**src/rtl/bcd_time_converter_pkg.sv**
```systemverilog
// Shared types and elaboration helpers for the sequential binary-to-BCD time converter.
package bcd_time_converter_pkg;

  typedef enum logic [0:0] {
    IDLE  = 1'b0,
    SHIFT = 1'b1
  } stateT;

  typedef logic [3:0] bcdDigitT;

  // Saturates rather than wrapping so oversized DIGITS still passes the range check.
  function automatic longint unsigned pow10(input int n);
    longint unsigned r;
    r = 64'd1;
    for (int i = 0; i < n; i++) begin
      if (r > 64'd1844674407370955161) return 64'hFFFF_FFFF_FFFF_FFFF;
      r = r * 64'd10;
    end
    return r;
  endfunction

endpackage

```
**src/rtl/bcd_digit_adjust.sv**
```systemverilog
// Double-dabble nibble correction: add 3 to any digit of 5 or more before the next shift.
module bcd_digit_adjust
  import bcd_time_converter_pkg::*;
(
  input  logic [3:0] digIn,
  output logic [3:0] digOut
);

  bcdDigitT dig;

  assign dig    = digIn;
  assign digOut = (dig >= 4'd5) ? dig + 4'd3 : dig;

endmodule

```
**src/rtl/bcd_time_converter.sv**
```systemverilog
// Iterative shift-and-add-3 binary-to-BCD converter, one input bit per clock.
// Optional leading-zero blank mask enabled by defining BCD_LEADING_BLANK_EN.
module bcd_time_converter
  import bcd_time_converter_pkg::*;
#(
  parameter int BIN_WIDTH = 26,
  parameter int DIGITS    = 8
) (
  input  logic                  clk,
  input  logic                  rst,
  input  logic                  start,
  input  logic [BIN_WIDTH-1:0]  bin_in,
  output logic                  busy,
  output logic                  done,
`ifdef BCD_LEADING_BLANK_EN
  output logic [DIGITS-1:0]     blank_mask,
`endif
  output logic [4*DIGITS-1:0]   bcd_out
);

  localparam int CNT_W = $clog2(BIN_WIDTH + 1);
  localparam int ACC_W = 4 * DIGITS;

  if (BIN_WIDTH < 1 || BIN_WIDTH > 62 ||
      ((64'd1 << BIN_WIDTH) - 64'd1) >= pow10(DIGITS)) begin : gIllegal
    $error("bcd_time_converter: 2^BIN_WIDTH-1 must be below 10^DIGITS");
  end

  stateT                state;
  logic [BIN_WIDTH-1:0] shReg;
  logic [BIN_WIDTH-1:0] shNext;
  logic [ACC_W-1:0]     acc;
  logic [ACC_W-1:0]     adj;
  logic [ACC_W-1:0]     accNext;
  logic [CNT_W-1:0]     cnt;
  logic [ACC_W+BIN_WIDTH-1:0] shifted;

  for (genvar d = 0; d < DIGITS; d++) begin : gDig
    bcd_digit_adjust uAdj (
      .digIn  (acc[4*d +: 4]),
      .digOut (adj[4*d +: 4])
    );
  end

  // Adjusted accumulator and shift register move left together as one word.
  assign shifted = {adj, shReg} << 1;
  assign accNext = shifted[ACC_W+BIN_WIDTH-1:BIN_WIDTH];
  assign shNext  = shifted[BIN_WIDTH-1:0];

`ifdef BCD_LEADING_BLANK_EN
  logic [DIGITS-1:0] maskNext;
  logic              zeroAbove;

  // Digit 0 is never blanked so a zero value still shows one "0".
  always_comb begin
    maskNext  = '0;
    zeroAbove = 1'b1;
    for (int i = DIGITS - 1; i >= 1; i--) begin
      zeroAbove   = zeroAbove & (accNext[4*i +: 4] == 4'd0);
      maskNext[i] = zeroAbove;
    end
  end
`endif

  always_ff @(posedge clk or posedge rst) begin
    if (rst) begin
      state   <= IDLE;
      shReg   <= '0;
      acc     <= '0;
      cnt     <= '0;
      busy    <= 1'b0;
      done    <= 1'b0;
      bcd_out <= '0;
`ifdef BCD_LEADING_BLANK_EN
      blank_mask <= '0;
`endif
    end else begin
      done <= 1'b0;
      case (state)
        IDLE: begin
          if (start) begin
            shReg <= bin_in;
            acc   <= '0;
            cnt   <= CNT_W'(BIN_WIDTH);
            busy  <= 1'b1;
            state <= SHIFT;
          end
        end
        SHIFT: begin
          acc   <= accNext;
          shReg <= shNext;
          cnt   <= cnt - CNT_W'(1);
          if (cnt == CNT_W'(1)) begin
            bcd_out <= accNext;
`ifdef BCD_LEADING_BLANK_EN
            blank_mask <= maskNext;
`endif
            done  <= 1'b1;
            busy  <= 1'b0;
            state <= IDLE;
          end
        end
        default: state <= IDLE;
      endcase
    end
  end

endmodule

```
**config.mk**
```make
export PLATFORM = ihp-sg13g2
export DESIGN_NAME = bcd_time_converter
export DESIGN_NICKNAME = d
export VERILOG_FILES = /design/src/rtl/bcd_time_converter_pkg.sv /design/src/rtl/bcd_digit_adjust.sv /design/src/rtl/bcd_time_converter.sv
export SDC_FILE = /design/constraint.sdc
export NUM_CORES = 1
export LEC_CHECK = 0
export ABC_AREA = 1
export BUFFER_PORTS_ARGS = -buffer_cell sg13g2_buf_2
export CORE_ASPECT_RATIO = 1.25
export CORE_MARGIN = 20
export CORE_UTILIZATION = 40
export DETAILED_ROUTE_END_ITERATION = 10
export PLACE_DENSITY = 0.59
export RECOVER_POWER = 100
export SETUP_SLACK_MARGIN = 0.02
export SLEW_MARGIN = 20
export SYNTH_ARGS = -nofsm -noshare
export SYNTH_HDL_FRONTEND = slang
export SYNTH_SLANG_ARGS = --single-unit
export TNS_END_PERCENT = 30
```
**constraint.sdc**
```tcl
create_clock -name clk -period 5 [get_ports clk]
set_clock_uncertainty 0.2 [all_clocks]
set_input_delay 0 -clock clk [delete_from_list [all_inputs] [get_ports clk]]
set_output_delay 0 -clock clk [all_outputs]
set_load 0.02 [all_outputs]
```
### Yosys cells after proc, flatten, opt, wreduce, memory -nomap -nowiden

Cells that the tools add are included.

* reductions and logical operators: 2
* eq/ne operators: 3
* muxes and demuxes: 22
* bitwise logic cells: 1
* order comparisons: 8
* add/subtract/negate cells: 9

Operators by type and width (number)
* 32-bit one-hot mux with 2 select lines: 1
* 26-bit one-hot mux with 2 select lines: 1
* 4-bit by 3-bit >= comparator with 1-bit output, second input constant: 8
* 32-bit two-way mux: 1
* 4-bit by 2-bit adder with 4-bit output, second input constant: 7
* 4-bit two-way mux: 7
* 26-bit two-way mux: 1
* 5-bit one-hot mux with 2 select lines: 1
* 1-bit two-way mux: 6
* 5-bit by 1-bit == test with 1-bit output, second input constant: 1
* 5-bit two-way mux: 1
* 5-bit by 1-bit subtractor with 5-bit output, second input constant: 1
* 1-bit one-hot mux with 2 select lines: 2
* 2-bit AND reduction: 2
* 3-bit by 2-bit adder with 3-bit output, second input constant: 1
* 3-bit two-way mux: 1
* 2-bit by 1-bit inequality test with 1-bit output, second input constant: 1
* 2-bit inequality test, second input constant: 1
* 1-bit NOT: 1

* input port bits: 29
* bits in registers: 98
* output and inout port bits: 34
* logic and storage cells: 52

### Longest topological paths before layout

Gate-level depths: netlist (run 1).

* depth in word-level cells: 3
* depth in mapped cells: 9
* gate-level depth less buffers: 9

### By module

Synthesis (run 1) repeated with hierarchy kept, for this count alone.

* cell total of the unflattened synthesis: 565
* area total of the unflattened synthesis: 8634.7 µm²

Modules (own cells, without submodules)
* bcd_time_converter: area an instance 7560.6 µm², seq. area each 4800.9 µm², cells each 453, times used 1
* bcd_digit_adjust: area an instance 134.3 µm², seq. area each 0.0 µm², cells each 14, times used 8

### Worst setup path after synthesis (run 1)

No wires, ideal clock.

* path kind: register -> register
* start point: reg cnt[0]
* end point: reg bcd_out[11]
* setup slack: 3.977 ns
* clock period less this slack: 1.023 ns
* data arrival time: 0.704 ns
* library setup time: 0.119 ns
* required time: 4.681 ns
* buffers on the path: 2
* stages on the path, launching flop included: 7
* cell sequence: dfrbpq_1 nand2_2 nor3_2 nand2b_2 buf_8 buf_16 mux2_1

* word-level cells in the longest chain between the ends: 2

Ends and longest elaborated chain
* from (decl): line bcd_time_converter.sv:35 `logic [CNT_W-1:0] cnt;`
* from (signal assigned): line bcd_time_converter.sv:84 `cnt <= CNT_W'(BIN_WIDTH);`
* from (signal assigned): line bcd_time_converter.sv:92 `cnt <= cnt - CNT_W'(1);`
* 5-bit by 1-bit == test with 1-bit output: line bcd_time_converter.sv:93 `if (cnt == CNT_W'(1)) begin`
* 2-bit AND reduction (no source line)
* to (signal assigned): line bcd_time_converter.sv:94 `bcd_out <= accNext;`
* to (decl): line bcd_time_converter.sv:18 `output logic [4*DIGITS-1:0] bcd_out`

Every way passes these cells.
A chain may end at the register's enable or synchronous reset.

### Worst setup path in the final report (run 1)

* start point: reg state
* end point: reg shReg[1]

* word-level cells in the longest chain between the ends: 2
* elaborated cells on any way between the ends: 3
* those cells by class: 1 x eq/ne; 1 x mux; 1 x bitwise

Ends and longest elaborated chain
* from (decl): line bcd_time_converter.sv:29 `stateT state;`
* from (signal assigned): line bcd_time_converter.sv:67 `state <= IDLE;`
* from (signal assigned): line bcd_time_converter.sv:86 `state <= SHIFT;`
* from (signal assigned): line bcd_time_converter.sv:100 `state <= IDLE;`
* 1-bit NOT
* 26-bit one-hot mux with 2 select lines or 2-bit inequality test (tied branches)
* to (signal assigned): line bcd_time_converter.sv:82 `shReg <= bin_in;`
* to (signal assigned): line bcd_time_converter.sv:91 `shReg <= shNext;`
* to (decl): line bcd_time_converter.sv:30 `logic [BIN_WIDTH-1:0] shReg;`

Parallel ways exist; a longest one is shown, timed or not.

==> results of run 1 <==
## worst register-to-register path: cells and delay by family (launching register included)
kind,cells,stage delay (ns)
and+or+nand+nor,3,0.29
DFF,1,0.18
buffers and inverters,6,1.21
## layer usage
layer | vias to the layer above | wire [microns] | GRT usage [%] | part of all wire, %
Metal5 | - | 0 | 0 | 0
Metal1 | 1973 | - | - | -
Metal3 | 39 | 6380 | 9.42 | 43
Metal2 | 1593 | 8100 | 16.0 | 55
Metal4 | 0 | 360 | 0 | 2.4
## final timing paths
kind                       slack (ns)       start          to  cells past startpoint
setup / recovery                 3.00       state    shReg[1]                      9
hold / removal                   0.06  bin_in[11]   shReg[11]                      4
setup reg to reg                 3.00       state    shReg[1]                      9
hold reg to reg                  0.09  bcd_out[6]  bcd_out[6]                      2
max in group asynchronous        3.63         rst      acc[6]                      6
min in group asynchronous        0.15         rst     acc[17]                      3
## sequential cells by signal, indices dropped and copies added, names as in the netlist
register and count:
cnt 5, bcd_out 32, acc 32, done 1
shReg 26, busy 1, state 1
## power by group through the flow
stage	sequential [mW]	clock, mW	combinational (mW)
4_1_cts	1.68	0.738	0.887
3_5_place_dp	1.69	0	0.835
6_report	1.68	0.724	0.848
5_1_grt	1.71	0.774	0.966
3_3_place_gp	1.69	0	0.822
2_1_floorplan	1.73	0	0.560
## cells in the mapped netlist (all sizes together)
master	number
dfrbpq	98
nor3	2
mux2	15
a21oi	10
buf	20
o21ai	37
a21o	1
inv	48
xnor2	15
nand3	35
nor2	12
nor2b	1
nand2b	2
nand2	212
## cell type report
type                       instances  area [sq um]  area share (%)
clock buffer                      17           749            7.22
clock inverter                    14          76.2           0.734
timing repair buffer             145          1480            14.3
multi-input combinational        342          2970            28.7
inverter                          48           294            2.83
sequential                        98          4800            46.3
## cell families (layout without fill, tap and decap cells)
logic type / after synthesis / in the layout / synth area share, %
AND/OR/NAND/NOR: 264 / 264 / 24.4
buffers and inverters: 68 / 224 / 7.52
AO/OA/AOI/OAI: 48 / 48 / 5.21
multiplexers: 15 / 15 / 3.23
flip-flops: 98 / 98 / 57.0
XOR/XNOR: 15 / 15 / 2.59
==> impl_metrics.py, run 1 <==
metrics = {
    "timing": {
        "post-route-period-util_pct": 40.1,
        "finalWorstSetupSlack_ns": 3.00,
        "fmax_mhz": 499,
        "hold_viol": 0,
        "drv_fanout": 1,
        "drv_slew": 0,
        "setup_viol": 0,
        "rsz0062_at_grt": "no",
        "relSlewSlack_pct": 85.7,
        "setup_tns_ns": 0,
        "layout_min_cycle_time_ns": 2.00,
        "worst_slew_pin_slew_ns": 0.358,
        "holdWs_ns": 0.0591,
    },
    "run": {
        "drv_cap": 0,
    },
    "floorplanning": {
        "io_pins": 63,
        "die_w_microns": 170,
        "die_y_microns": 202,
        "start_util_pct": 40.9,
        "die_area_sq_um": 34300,
        "nWellTaps": 0,
        "fp.coreArea_sq_um": 20600,
        "row_count": 42,
    },
    "global_routing": {
        "grt_max_degree": 17,
        "antenna_found_initial": 0,
        "grt_pass1_vias": 3923,
        "grt.overflow.total": 0,
        "grt_usage_pct": 6.18,
        "grt_pass1_wl_microns": 24500,
    },
    "pwr": {
        "power_switching_mw": 0.861,
        "combinationalPowerShare_pct": 26.1,
        "power_mw": 3.25,
        "peakVddDrop_v": 0.00410,
        "seqPwrFrac_pct": 51.6,
        "switching_share_pct": 26.5,
        "power.density_nw_per_um2": 313,
        "p_leak_nw": 706,
        "intPower_mw": 2.39,
        "p_clk_share_pct": 22.3,
    },
    "yosys": {
        "yosys_warnings": 1,
        "synth.yosys.seq_area_share_pct": 57.0,
        "ys_types": 24,
        "yosysTopAreaCell": "dfrbpq_1",
        "synth_top_area_share_pct": 57.0,
        "syn_avg_cell_area_sq_um": 16.6,
        "synth_cells": 508,
        "synth.area.top_cells": "dfrbpq_1 57%, nand2_1 17%, o21ai_1 4.0%",
        "synth_nets": 537,
        "ys_ff_latch": 98,
        "syn_area_sq_um": 8420,
    },
    "cells_and_area": {
        "final_area_sq_um": 10400,
        "mostFrequentLayoutCells": "200 x nand2_1, 98 x dfrbpq_1, 75 x buf_1, 52 x inv_1, 42 x dlygate4sd3_1",
        "fin_util_pct": 50.4,
        "final_common_cell": "nand2_1",
        "diodes": 0,
        "n_fill_cell": 1188,
        "fin_nets": 681,
        "area_growth_syn_to_layout_pct": 23.2,
        "stdcell_count": 664,
        "drive_gt1_share_pct": 10.4,
    },
    "cts": {
        "cts_hold_buf": 41,
        "cts_num_sinks": 98,
        "clockBufferDepth": 2,
        "root_buffer": "buf_8",
        "cts_resized": 0,
        "cts_tree": "done",
        "clk_latency_ns": 0.31,
        "cts.clk_slew.worst_paths_ns": 0.03,
        "cts_buffers": 17,
        "htree_levels": 4,
        "post-cts-setup-buffer-count": 0,
    },
    "status": {
        "status": "complete, but fails checks",
        "violations": "fanout limit",
    },
    "detailed_routing": {
        "drt-total-wl_microns": 14800,
        "route.vias.total": 3605,
        "wire_per_inst_microns": 22.3,
        "drtPass1Iterations": 4,
        "initialDrtViolationCount": 221,
        "detail_route.vias_per_cell": 5.43,
        "detail-route-antenna-nets": 0,
        "post-route-drc-count": 0,
    },
    "place": {
        "io_buffers": 62,
        "place_area_sq_um": 8950,
        "pre_cts_ws_ns": 3.51,
        "place_inst": 591,
        "globalplace.congestion": 0.520,
        "hpwl_microns": 11000,
    },
    "critical_path": {
        "endpoint_kind": "flip-flop",
        "crit_buf_inv": 6,
        "critPathLaunchType": "flip-flop",
        "worstPathRequired_ns": 4.97,
        "crit_arrival_ns": 1.97,
        "crit_family": "buffers and inverters",
        "critPathSlowestCell": "dlygate4sd3_1",
        "worstPathMaxFanout": 8,
        "path_cells": "buf_1, inv_1, nand2_1, inv_1, buf_1, buf_1, nand2_1, nand3_1, dlygate4sd3_1",
        "critPathMaxStageDelay_ns": 0.37,
        "critical_path_class": "reg -> reg",
        "cp_common_cell": "buf_1",
    },
    "min_path": {
        "min_path_type": "in -> reg",
    },
}
Note: power is estimated with default switching activity, not from simulation.
==> run 2: changes to the inputs <==
==> constraint.sdc (replaced) <==
create_clock -name clk -period 2 [get_ports clk]
set_clock_uncertainty 0.2 [all_clocks]
set_input_delay 0 -clock clk [delete_from_list [all_inputs] [get_ports clk]]
set_output_delay 0 -clock clk [all_outputs]
set_load 0.02 [all_outputs]
==> impl_metrics.py, run 2 (same netlist as run 1, synthesis figures left out) <==
metrics = {
    "cells_and_area": {
        "fin_nets": 695,
        "fin_util_pct": 51.4,
        "diodes": 0,
        "final_common_cell": "nand2_1",
        "n_fill_cell": 1188,
        "mostFrequentLayoutCells": "199 x nand2_1, 98 x dfrbpq_1, 78 x buf_1, 53 x dlygate4sd3_1, 51 x inv_1",
        "drive_gt1_share_pct": 10.3,
        "reg_top3": "acc x32, bcd_out x32, shReg x26",
        "final_area_sq_um": 10600,
        "area_growth_syn_to_layout_pct": 25.7,
    },
    "critical_path": {
        "path_depth": 8,
        "critPathSlowestCell": "dlygate4sd3_1",
        "crit_family": "buffers and inverters",
        "critPathMaxStageDelay_ns": 0.39,
        "worstPathMaxFanout": 7,
        "crit_buf_inv": 5,
        "worstRegToRegCells": 8,
        "path_cells": "inv_4, nand2_2, inv_4, buf_1, nand2_1, dlygate4sd3_1, nand3_1, dlygate4sd3_1",
        "worstPathRequired_ns": 1.99,
        "critical_path_class": "reg -> reg",
        "critPathLaunchType": "flip-flop",
        "crit_arrival_ns": 1.75,
        "endpoint_kind": "flip-flop",
    },
    "place": {
        "io_buffers": 62,
        "place_area_sq_um": 8980,
        "hpwl_microns": 10700,
        "globalplace.congestion": 0.520,
        "pre_cts_ws_ns": 0.480,
    },
    "run": {
        "drv_cap": 0,
    },
    "global_routing": {
        "grt_max_degree": 17,
        "grt_use_metal4_pct": 0,
        "grt_busiest_layer": "Metal2",
        "use_metal2_pct": 15.2,
        "grt_pass1_vias": 3904,
        "grt_use_metal3_pct": 9.58,
        "antenna_found_initial": 0,
        "grt.overflow.total": 0,
        "grt_pass1_wl_microns": 23900,
        "grt_usage_pct": 6.04,
    },
    "pwr": {
        "power_switching_mw": 2.14,
        "seqPwrFrac_pct": 51.6,
        "power.density_nw_per_um2": 767,
        "switching_share_pct": 26.3,
        "p_leak_nw": 694,
        "combinationalPowerShare_pct": 26.0,
        "peakVddDrop_v": 0.0159,
        "intPower_mw": 5.98,
        "p_clk_share_pct": 22.4,
    },
    "timing": {
        "hold_viol": 0,
        "finalWorstSetupSlack_ns": 0.232,
        "worst_slew_pin_slew_ns": 0.318,
        "layout_min_cycle_time_ns": 1.77,
        "drv_fanout": 1,
        "rsz0062_at_grt": "no",
        "relSlewSlack_pct": 87.3,
        "post-route-period-util_pct": 88.4,
        "holdWs_ns": 0.0409,
        "drv_slew": 0,
        "setup_tns_ns": 0,
        "fmax_mhz": 566,
        "setup_viol": 0,
    },
    "floorplanning": {
        "die_area_sq_um": 34300,
        "row_count": 42,
        "fp.coreArea_sq_um": 20600,
        "io_pins": 63,
        "nWellTaps": 0,
        "die_y_microns": 202,
        "die_w_microns": 170,
        "start_util_pct": 40.9,
    },
    "status": {
        "status": "complete, but fails checks",
        "violations": "fanout limit",
    },
    "cts": {
        "cts_tree": "done",
        "clockBufferDepth": 2,
        "cts_buffers": 17,
        "cts_num_sinks": 98,
        "cts.clk_slew.worst_paths_ns": 0.03,
        "post-cts-setup-buffer-count": 0,
        "htree_levels": 4,
        "root_buffer": "buf_8",
        "clk_latency_ns": 0.31,
    },
    "detailed_routing": {
        "initialDrtViolationCount": 153,
        "post-route-drc-count": 0,
        "detail_route.vias_per_cell": 5.29,
        "wire_per_inst_microns": 21.5,
        "drtPass1Iterations": 4,
        "drt-total-wl_microns": 14500,
        "detail-route-antenna-nets": 0,
        "route.vias.total": 3590,
    },
    "min_path": {
        "min_path_type": "in -> reg",
        "whs_path_depth": 4,
    },
}
run 2: cell count changes in the layout (fill, tap and decap cells not counted), sizes merged:
cell	previous run	this run
buf	120	123
dlygate4sd3	42	53
run 2: per-stage QoR:
stage,power (mW),instances
after floorplan,5.70,508
after global placement,6.24,594
after detailed placement,6.31,594
after CTS,8.28,677
after global routing,8.63,678
final,8.12,678
run 2: repair_timing:
action	in CTS	in global routing
hold endpoints to repair	53	1
hold buffers	52	1
resized for setup	0	0
run 2: area by class of cell:
| class | count | area (sq um) | area share [%] |
|---|---|---|---|
| inverter | 48 | 299 | 2.83 |
| multi-input combinational | 342 | 2970 | 28.1 |
| timing repair buffer | 159 | 1690 | 15.9 |
| clock buffer | 17 | 749 | 7.08 |
| clock inverter | 14 | 76.2 | 0.720 |
| sequential | 98 | 4800 | 45.4 |
run 2: final timing paths:
check / start / endpoint / slack, ns
max in group asynchronous: rst / bcd_out[26] / 0.68
min in group asynchronous: rst / acc[18] / 0.21
worst min register to register: bcd_out[10] / bcd_out[10] / 0.09
worst max register to register: state / shReg[3] / 0.23
worst max-delay path: state / shReg[3] / 0.23
worst min-delay path: bin_in[10] / shReg[10] / 0.04
run 2: power groups by stage:
stage / Combinational (mW) / Sequential [mW] / Clock (mW)
6_report: 2.11 / 4.19 / 1.82
5_1_grt: 2.43 / 4.26 / 1.93
4_1_cts: 2.21 / 4.21 / 1.86
3_5_place_dp: 2.07 / 4.24 / 0
3_3_place_gp: 2.03 / 4.21 / 0
2_1_floorplan: 1.40 / 4.30 / 0
run 2: layer usage:
layer / routed length [microns] / vias up
Metal1: - / 2008
Metal2: 7940 / 1559
Metal3: 6510 / 23
Metal4: 89 / 0
Metal5: 0 / -
run 2: worst register-to-register path, stage delays in order (launching register included):
cell           delay [ns]
dfrbpq_1             0.22
inv_4                0.05
nand2_2              0.11
inv_4                0.06
buf_1                0.15
nand2_1              0.08
dlygate4sd3_1        0.39
nand3_1              0.04
dlygate4sd3_1        0.37
==> run 3: changes to the inputs <==
--- a/config.mk
+++ b/config.mk
@@ -7,11 +7,13 @@
 export LEC_CHECK = 0
 export ABC_AREA = 1
 export BUFFER_PORTS_ARGS = -buffer_cell sg13g2_buf_2
+export CELL_PAD_IN_SITES_DETAIL_PLACEMENT = 1
+export CELL_PAD_IN_SITES_GLOBAL_PLACEMENT = 1
 export CORE_ASPECT_RATIO = 1.25
 export CORE_MARGIN = 20
 export CORE_UTILIZATION = 40
 export DETAILED_ROUTE_END_ITERATION = 10
-export PLACE_DENSITY = 0.59
+export PLACE_DENSITY = 0.82
 export RECOVER_POWER = 100
 export SETUP_SLACK_MARGIN = 0.02
 export SLEW_MARGIN = 20
==> impl_metrics.py, run 3 (same netlist as run 1, synthesis figures left out) <==
metrics = {
    "pwr": {
        "peakVddDrop_v": 0.0191,
        "intPower_mw": 5.94,
        "seqPwrFrac_pct": 51.3,
        "p_clk_share_pct": 22.1,
        "switching_share_pct": 27.5,
        "combinationalPowerShare_pct": 26.7,
        "power_switching_mw": 2.25,
        "p_leak_nw": 648,
        "power.density_nw_per_um2": 792,
    },
    "timing": {
        "fmax_mhz": 540,
        "setup_tns_ns": 0,
        "layout_min_cycle_time_ns": 1.85,
        "post-route-period-util_pct": 92.6,
        "setup_viol": 0,
        "hold_viol": 0,
        "worst_slew_pin_slew_ns": 0.255,
        "drv_slew": 0,
        "holdWs_ns": 0.0647,
        "relSlewSlack_pct": 89.8,
        "rsz0062_at_grt": "no",
        "drv_fanout": 1,
    },
    "global_routing": {
        "grt_usage_pct": 6.73,
        "grt.overflow.total": 0,
        "grt_max_degree": 17,
        "grt_pass1_wl_microns": 26600,
        "antenna_found_initial": 0,
        "grt_pass1_vias": 4037,
    },
    "cells_and_area": {
        "final_common_cell": "nand2_1",
        "mostFrequentLayoutCells": "200 x nand2_1, 98 x dfrbpq_1, 76 x buf_1, 51 x inv_1, 39 x dlygate4sd3_1",
        "stdcell_count": 663,
        "final_area_sq_um": 10300,
        "drive_gt1_share_pct": 10.7,
        "fin_nets": 680,
        "n_fill_cell": 1381,
        "diodes": 0,
        "area_growth_syn_to_layout_pct": 22.8,
        "reg_top3": "acc x32, bcd_out x32, shReg x26",
    },
    "detailed_routing": {
        "wire_per_inst_microns": 25.0,
        "detail-route-antenna-nets": 0,
        "drt-total-wl_microns": 16600,
        "post-route-drc-count": 0,
        "detail_route.vias_per_cell": 5.62,
        "initialDrtViolationCount": 149,
        "drtPass1Iterations": 4,
        "route.vias.total": 3725,
    },
    "floorplanning": {
        "fp.coreArea_sq_um": 20600,
        "row_count": 42,
        "die_y_microns": 202,
        "die_w_microns": 170,
        "die_area_sq_um": 34300,
        "io_pins": 63,
        "nWellTaps": 0,
        "start_util_pct": 40.9,
    },
    "cts": {
        "clockBufferDepth": 2,
        "root_buffer": "buf_8",
        "cts_num_sinks": 98,
        "cts_buffers": 17,
        "htree_levels": 4,
        "cts.clk_slew.worst_paths_ns": 0.03,
        "post-cts-setup-buffer-count": 0,
        "clk_latency_ns": 0.30,
        "cts_tree": "done",
    },
    "critical_path": {
        "worstPathMaxFanout": 8,
        "path_cells": "buf_1, buf_2, inv_4, nand2_2, inv_4, nand2_1, dlygate4sd3_1, nand3_1, dlygate4sd3_1",
        "r2r_slack_ns": 0.15,
        "r2r-end": "shReg[24]",
        "crit_family": "buffers and inverters",
        "critPathLaunchType": "flip-flop",
        "crit_arrival_ns": 1.83,
        "worstPathRequired_ns": 1.98,
        "critPathSlowestCell": "dlygate4sd3_1",
        "critPathMaxStageDelay_ns": 0.39,
        "critical_path_class": "reg -> reg",
        "endpoint_kind": "flip-flop",
        "crit_buf_inv": 6,
        "worstRegToRegCells": 9,
        "r2r_start": "state",
    },
    "min_path": {
        "min_from": "bin_in[12]",
        "holdPathEnd": "shReg[12]",
        "whs_path_depth": 4,
        "min_path_type": "in -> reg",
    },
    "status": {
        "status": "complete, but fails checks",
        "violations": "fanout limit",
    },
    "place": {
        "place_inst": 593,
        "globalplace.congestion": 0.503,
        "io_buffers": 62,
        "hpwl_microns": 12300,
        "place_area_sq_um": 8970,
    },
    "run": {
        "drv_cap": 0,
    },
}
[run 3: changes by cell type in the layout (fill, tap and decap cells not counted)]
cell           previous run  this run
dlygate4sd3_1            53        39
nor3_2                    0         1
nor3_1                    2         1
nand2_1                 199       200
inv_4                     2         3
buf_2                    28        29
inv_8                     1         0
nand2_2                  13        12
buf_1                    78        76
[run 3: final cells by class]
| class | count | area (sq um) | share of cell area (%) |
|---|---|---|---|
| sequential | 98 | 4800 | 46.4 |
| multi-input combinational | 342 | 2970 | 28.7 |
| timing repair buffer | 144 | 1450 | 14.0 |
| clock buffer | 17 | 749 | 7.24 |
| inverter | 48 | 292 | 2.82 |
| clock inverter | 14 | 76.2 | 0.737 |
[run 3: how the worst max path moves through the flow]
| stage | from | to | slack [ns] | cells after the start |
|---|---|---|---|---|
| final | state | shReg[24] | 0.15 | 9 |
| after global routing | state | shReg[23] | 0.06 | 9 |
| after detailed placement | state | shReg[11] | 0.55 | 6 |
| after global placement | state | shReg[10] | 0.61 | 6 |
| after CTS | state | shReg[24] | 0.07 | 9 |
| after floorplan | rst | acc[0] | 0.74 | 1 |
[run 3: per-stage QoR]
stage / worst slack [ns] / util (%) / power [mW]
after detailed placement: 0.553 / 43.6 / 6.40
after global routing: 0.0562 / 50.3 / 8.65
after CTS: 0.0732 / 50.7 / 8.34
after global placement: 0.607 / 43.6 / 6.25
final: 0.147 / 50.3 / 8.20
after floorplan: 0.736 / - / 5.70
[run 3: what timing repair did]
| item | 4_1_cts | 5_1_grt |
|---|---|---|
| setup endpoints to repair | 0 | 4 |
| hold buffers | 39 | 0 |
| endpoints found under the hold margin | 61 | 0 |
| resized for setup | 0 | 1 |
[run 3: metal layers]
| layer | wire [microns] | track usage, % |
|---|---|---|
| Metal5 | 34 | 0 |
| Metal2 | 9800 | 18.5 |
| Metal3 | 6500 | 9.40 |
| Metal4 | 216 | 0 |
[run 3: worst reg2reg max path, stage delays in order (launching register included)]
cell,delay (ns)
dfrbpq_1,0.18
buf_1,0.16
buf_2,0.17
inv_4,0.05
nand2_2,0.07
inv_4,0.05
nand2_1,0.04
dlygate4sd3_1,0.36
nand3_1,0.07
dlygate4sd3_1,0.39
[run 3: power groups by stage]
| stage | sequential (mW) | combinational, mW | clock, mW |
|---|---|---|---|
| CTS | 4.22 | 2.28 | 1.84 |
| finish | 4.20 | 2.18 | 1.81 |
| global placement | 4.20 | 2.04 | 0 |
| global route | 4.27 | 2.48 | 1.91 |
| detailed placement | 4.24 | 2.16 | 0 |
| floorplan | 4.30 | 1.40 | 0 |
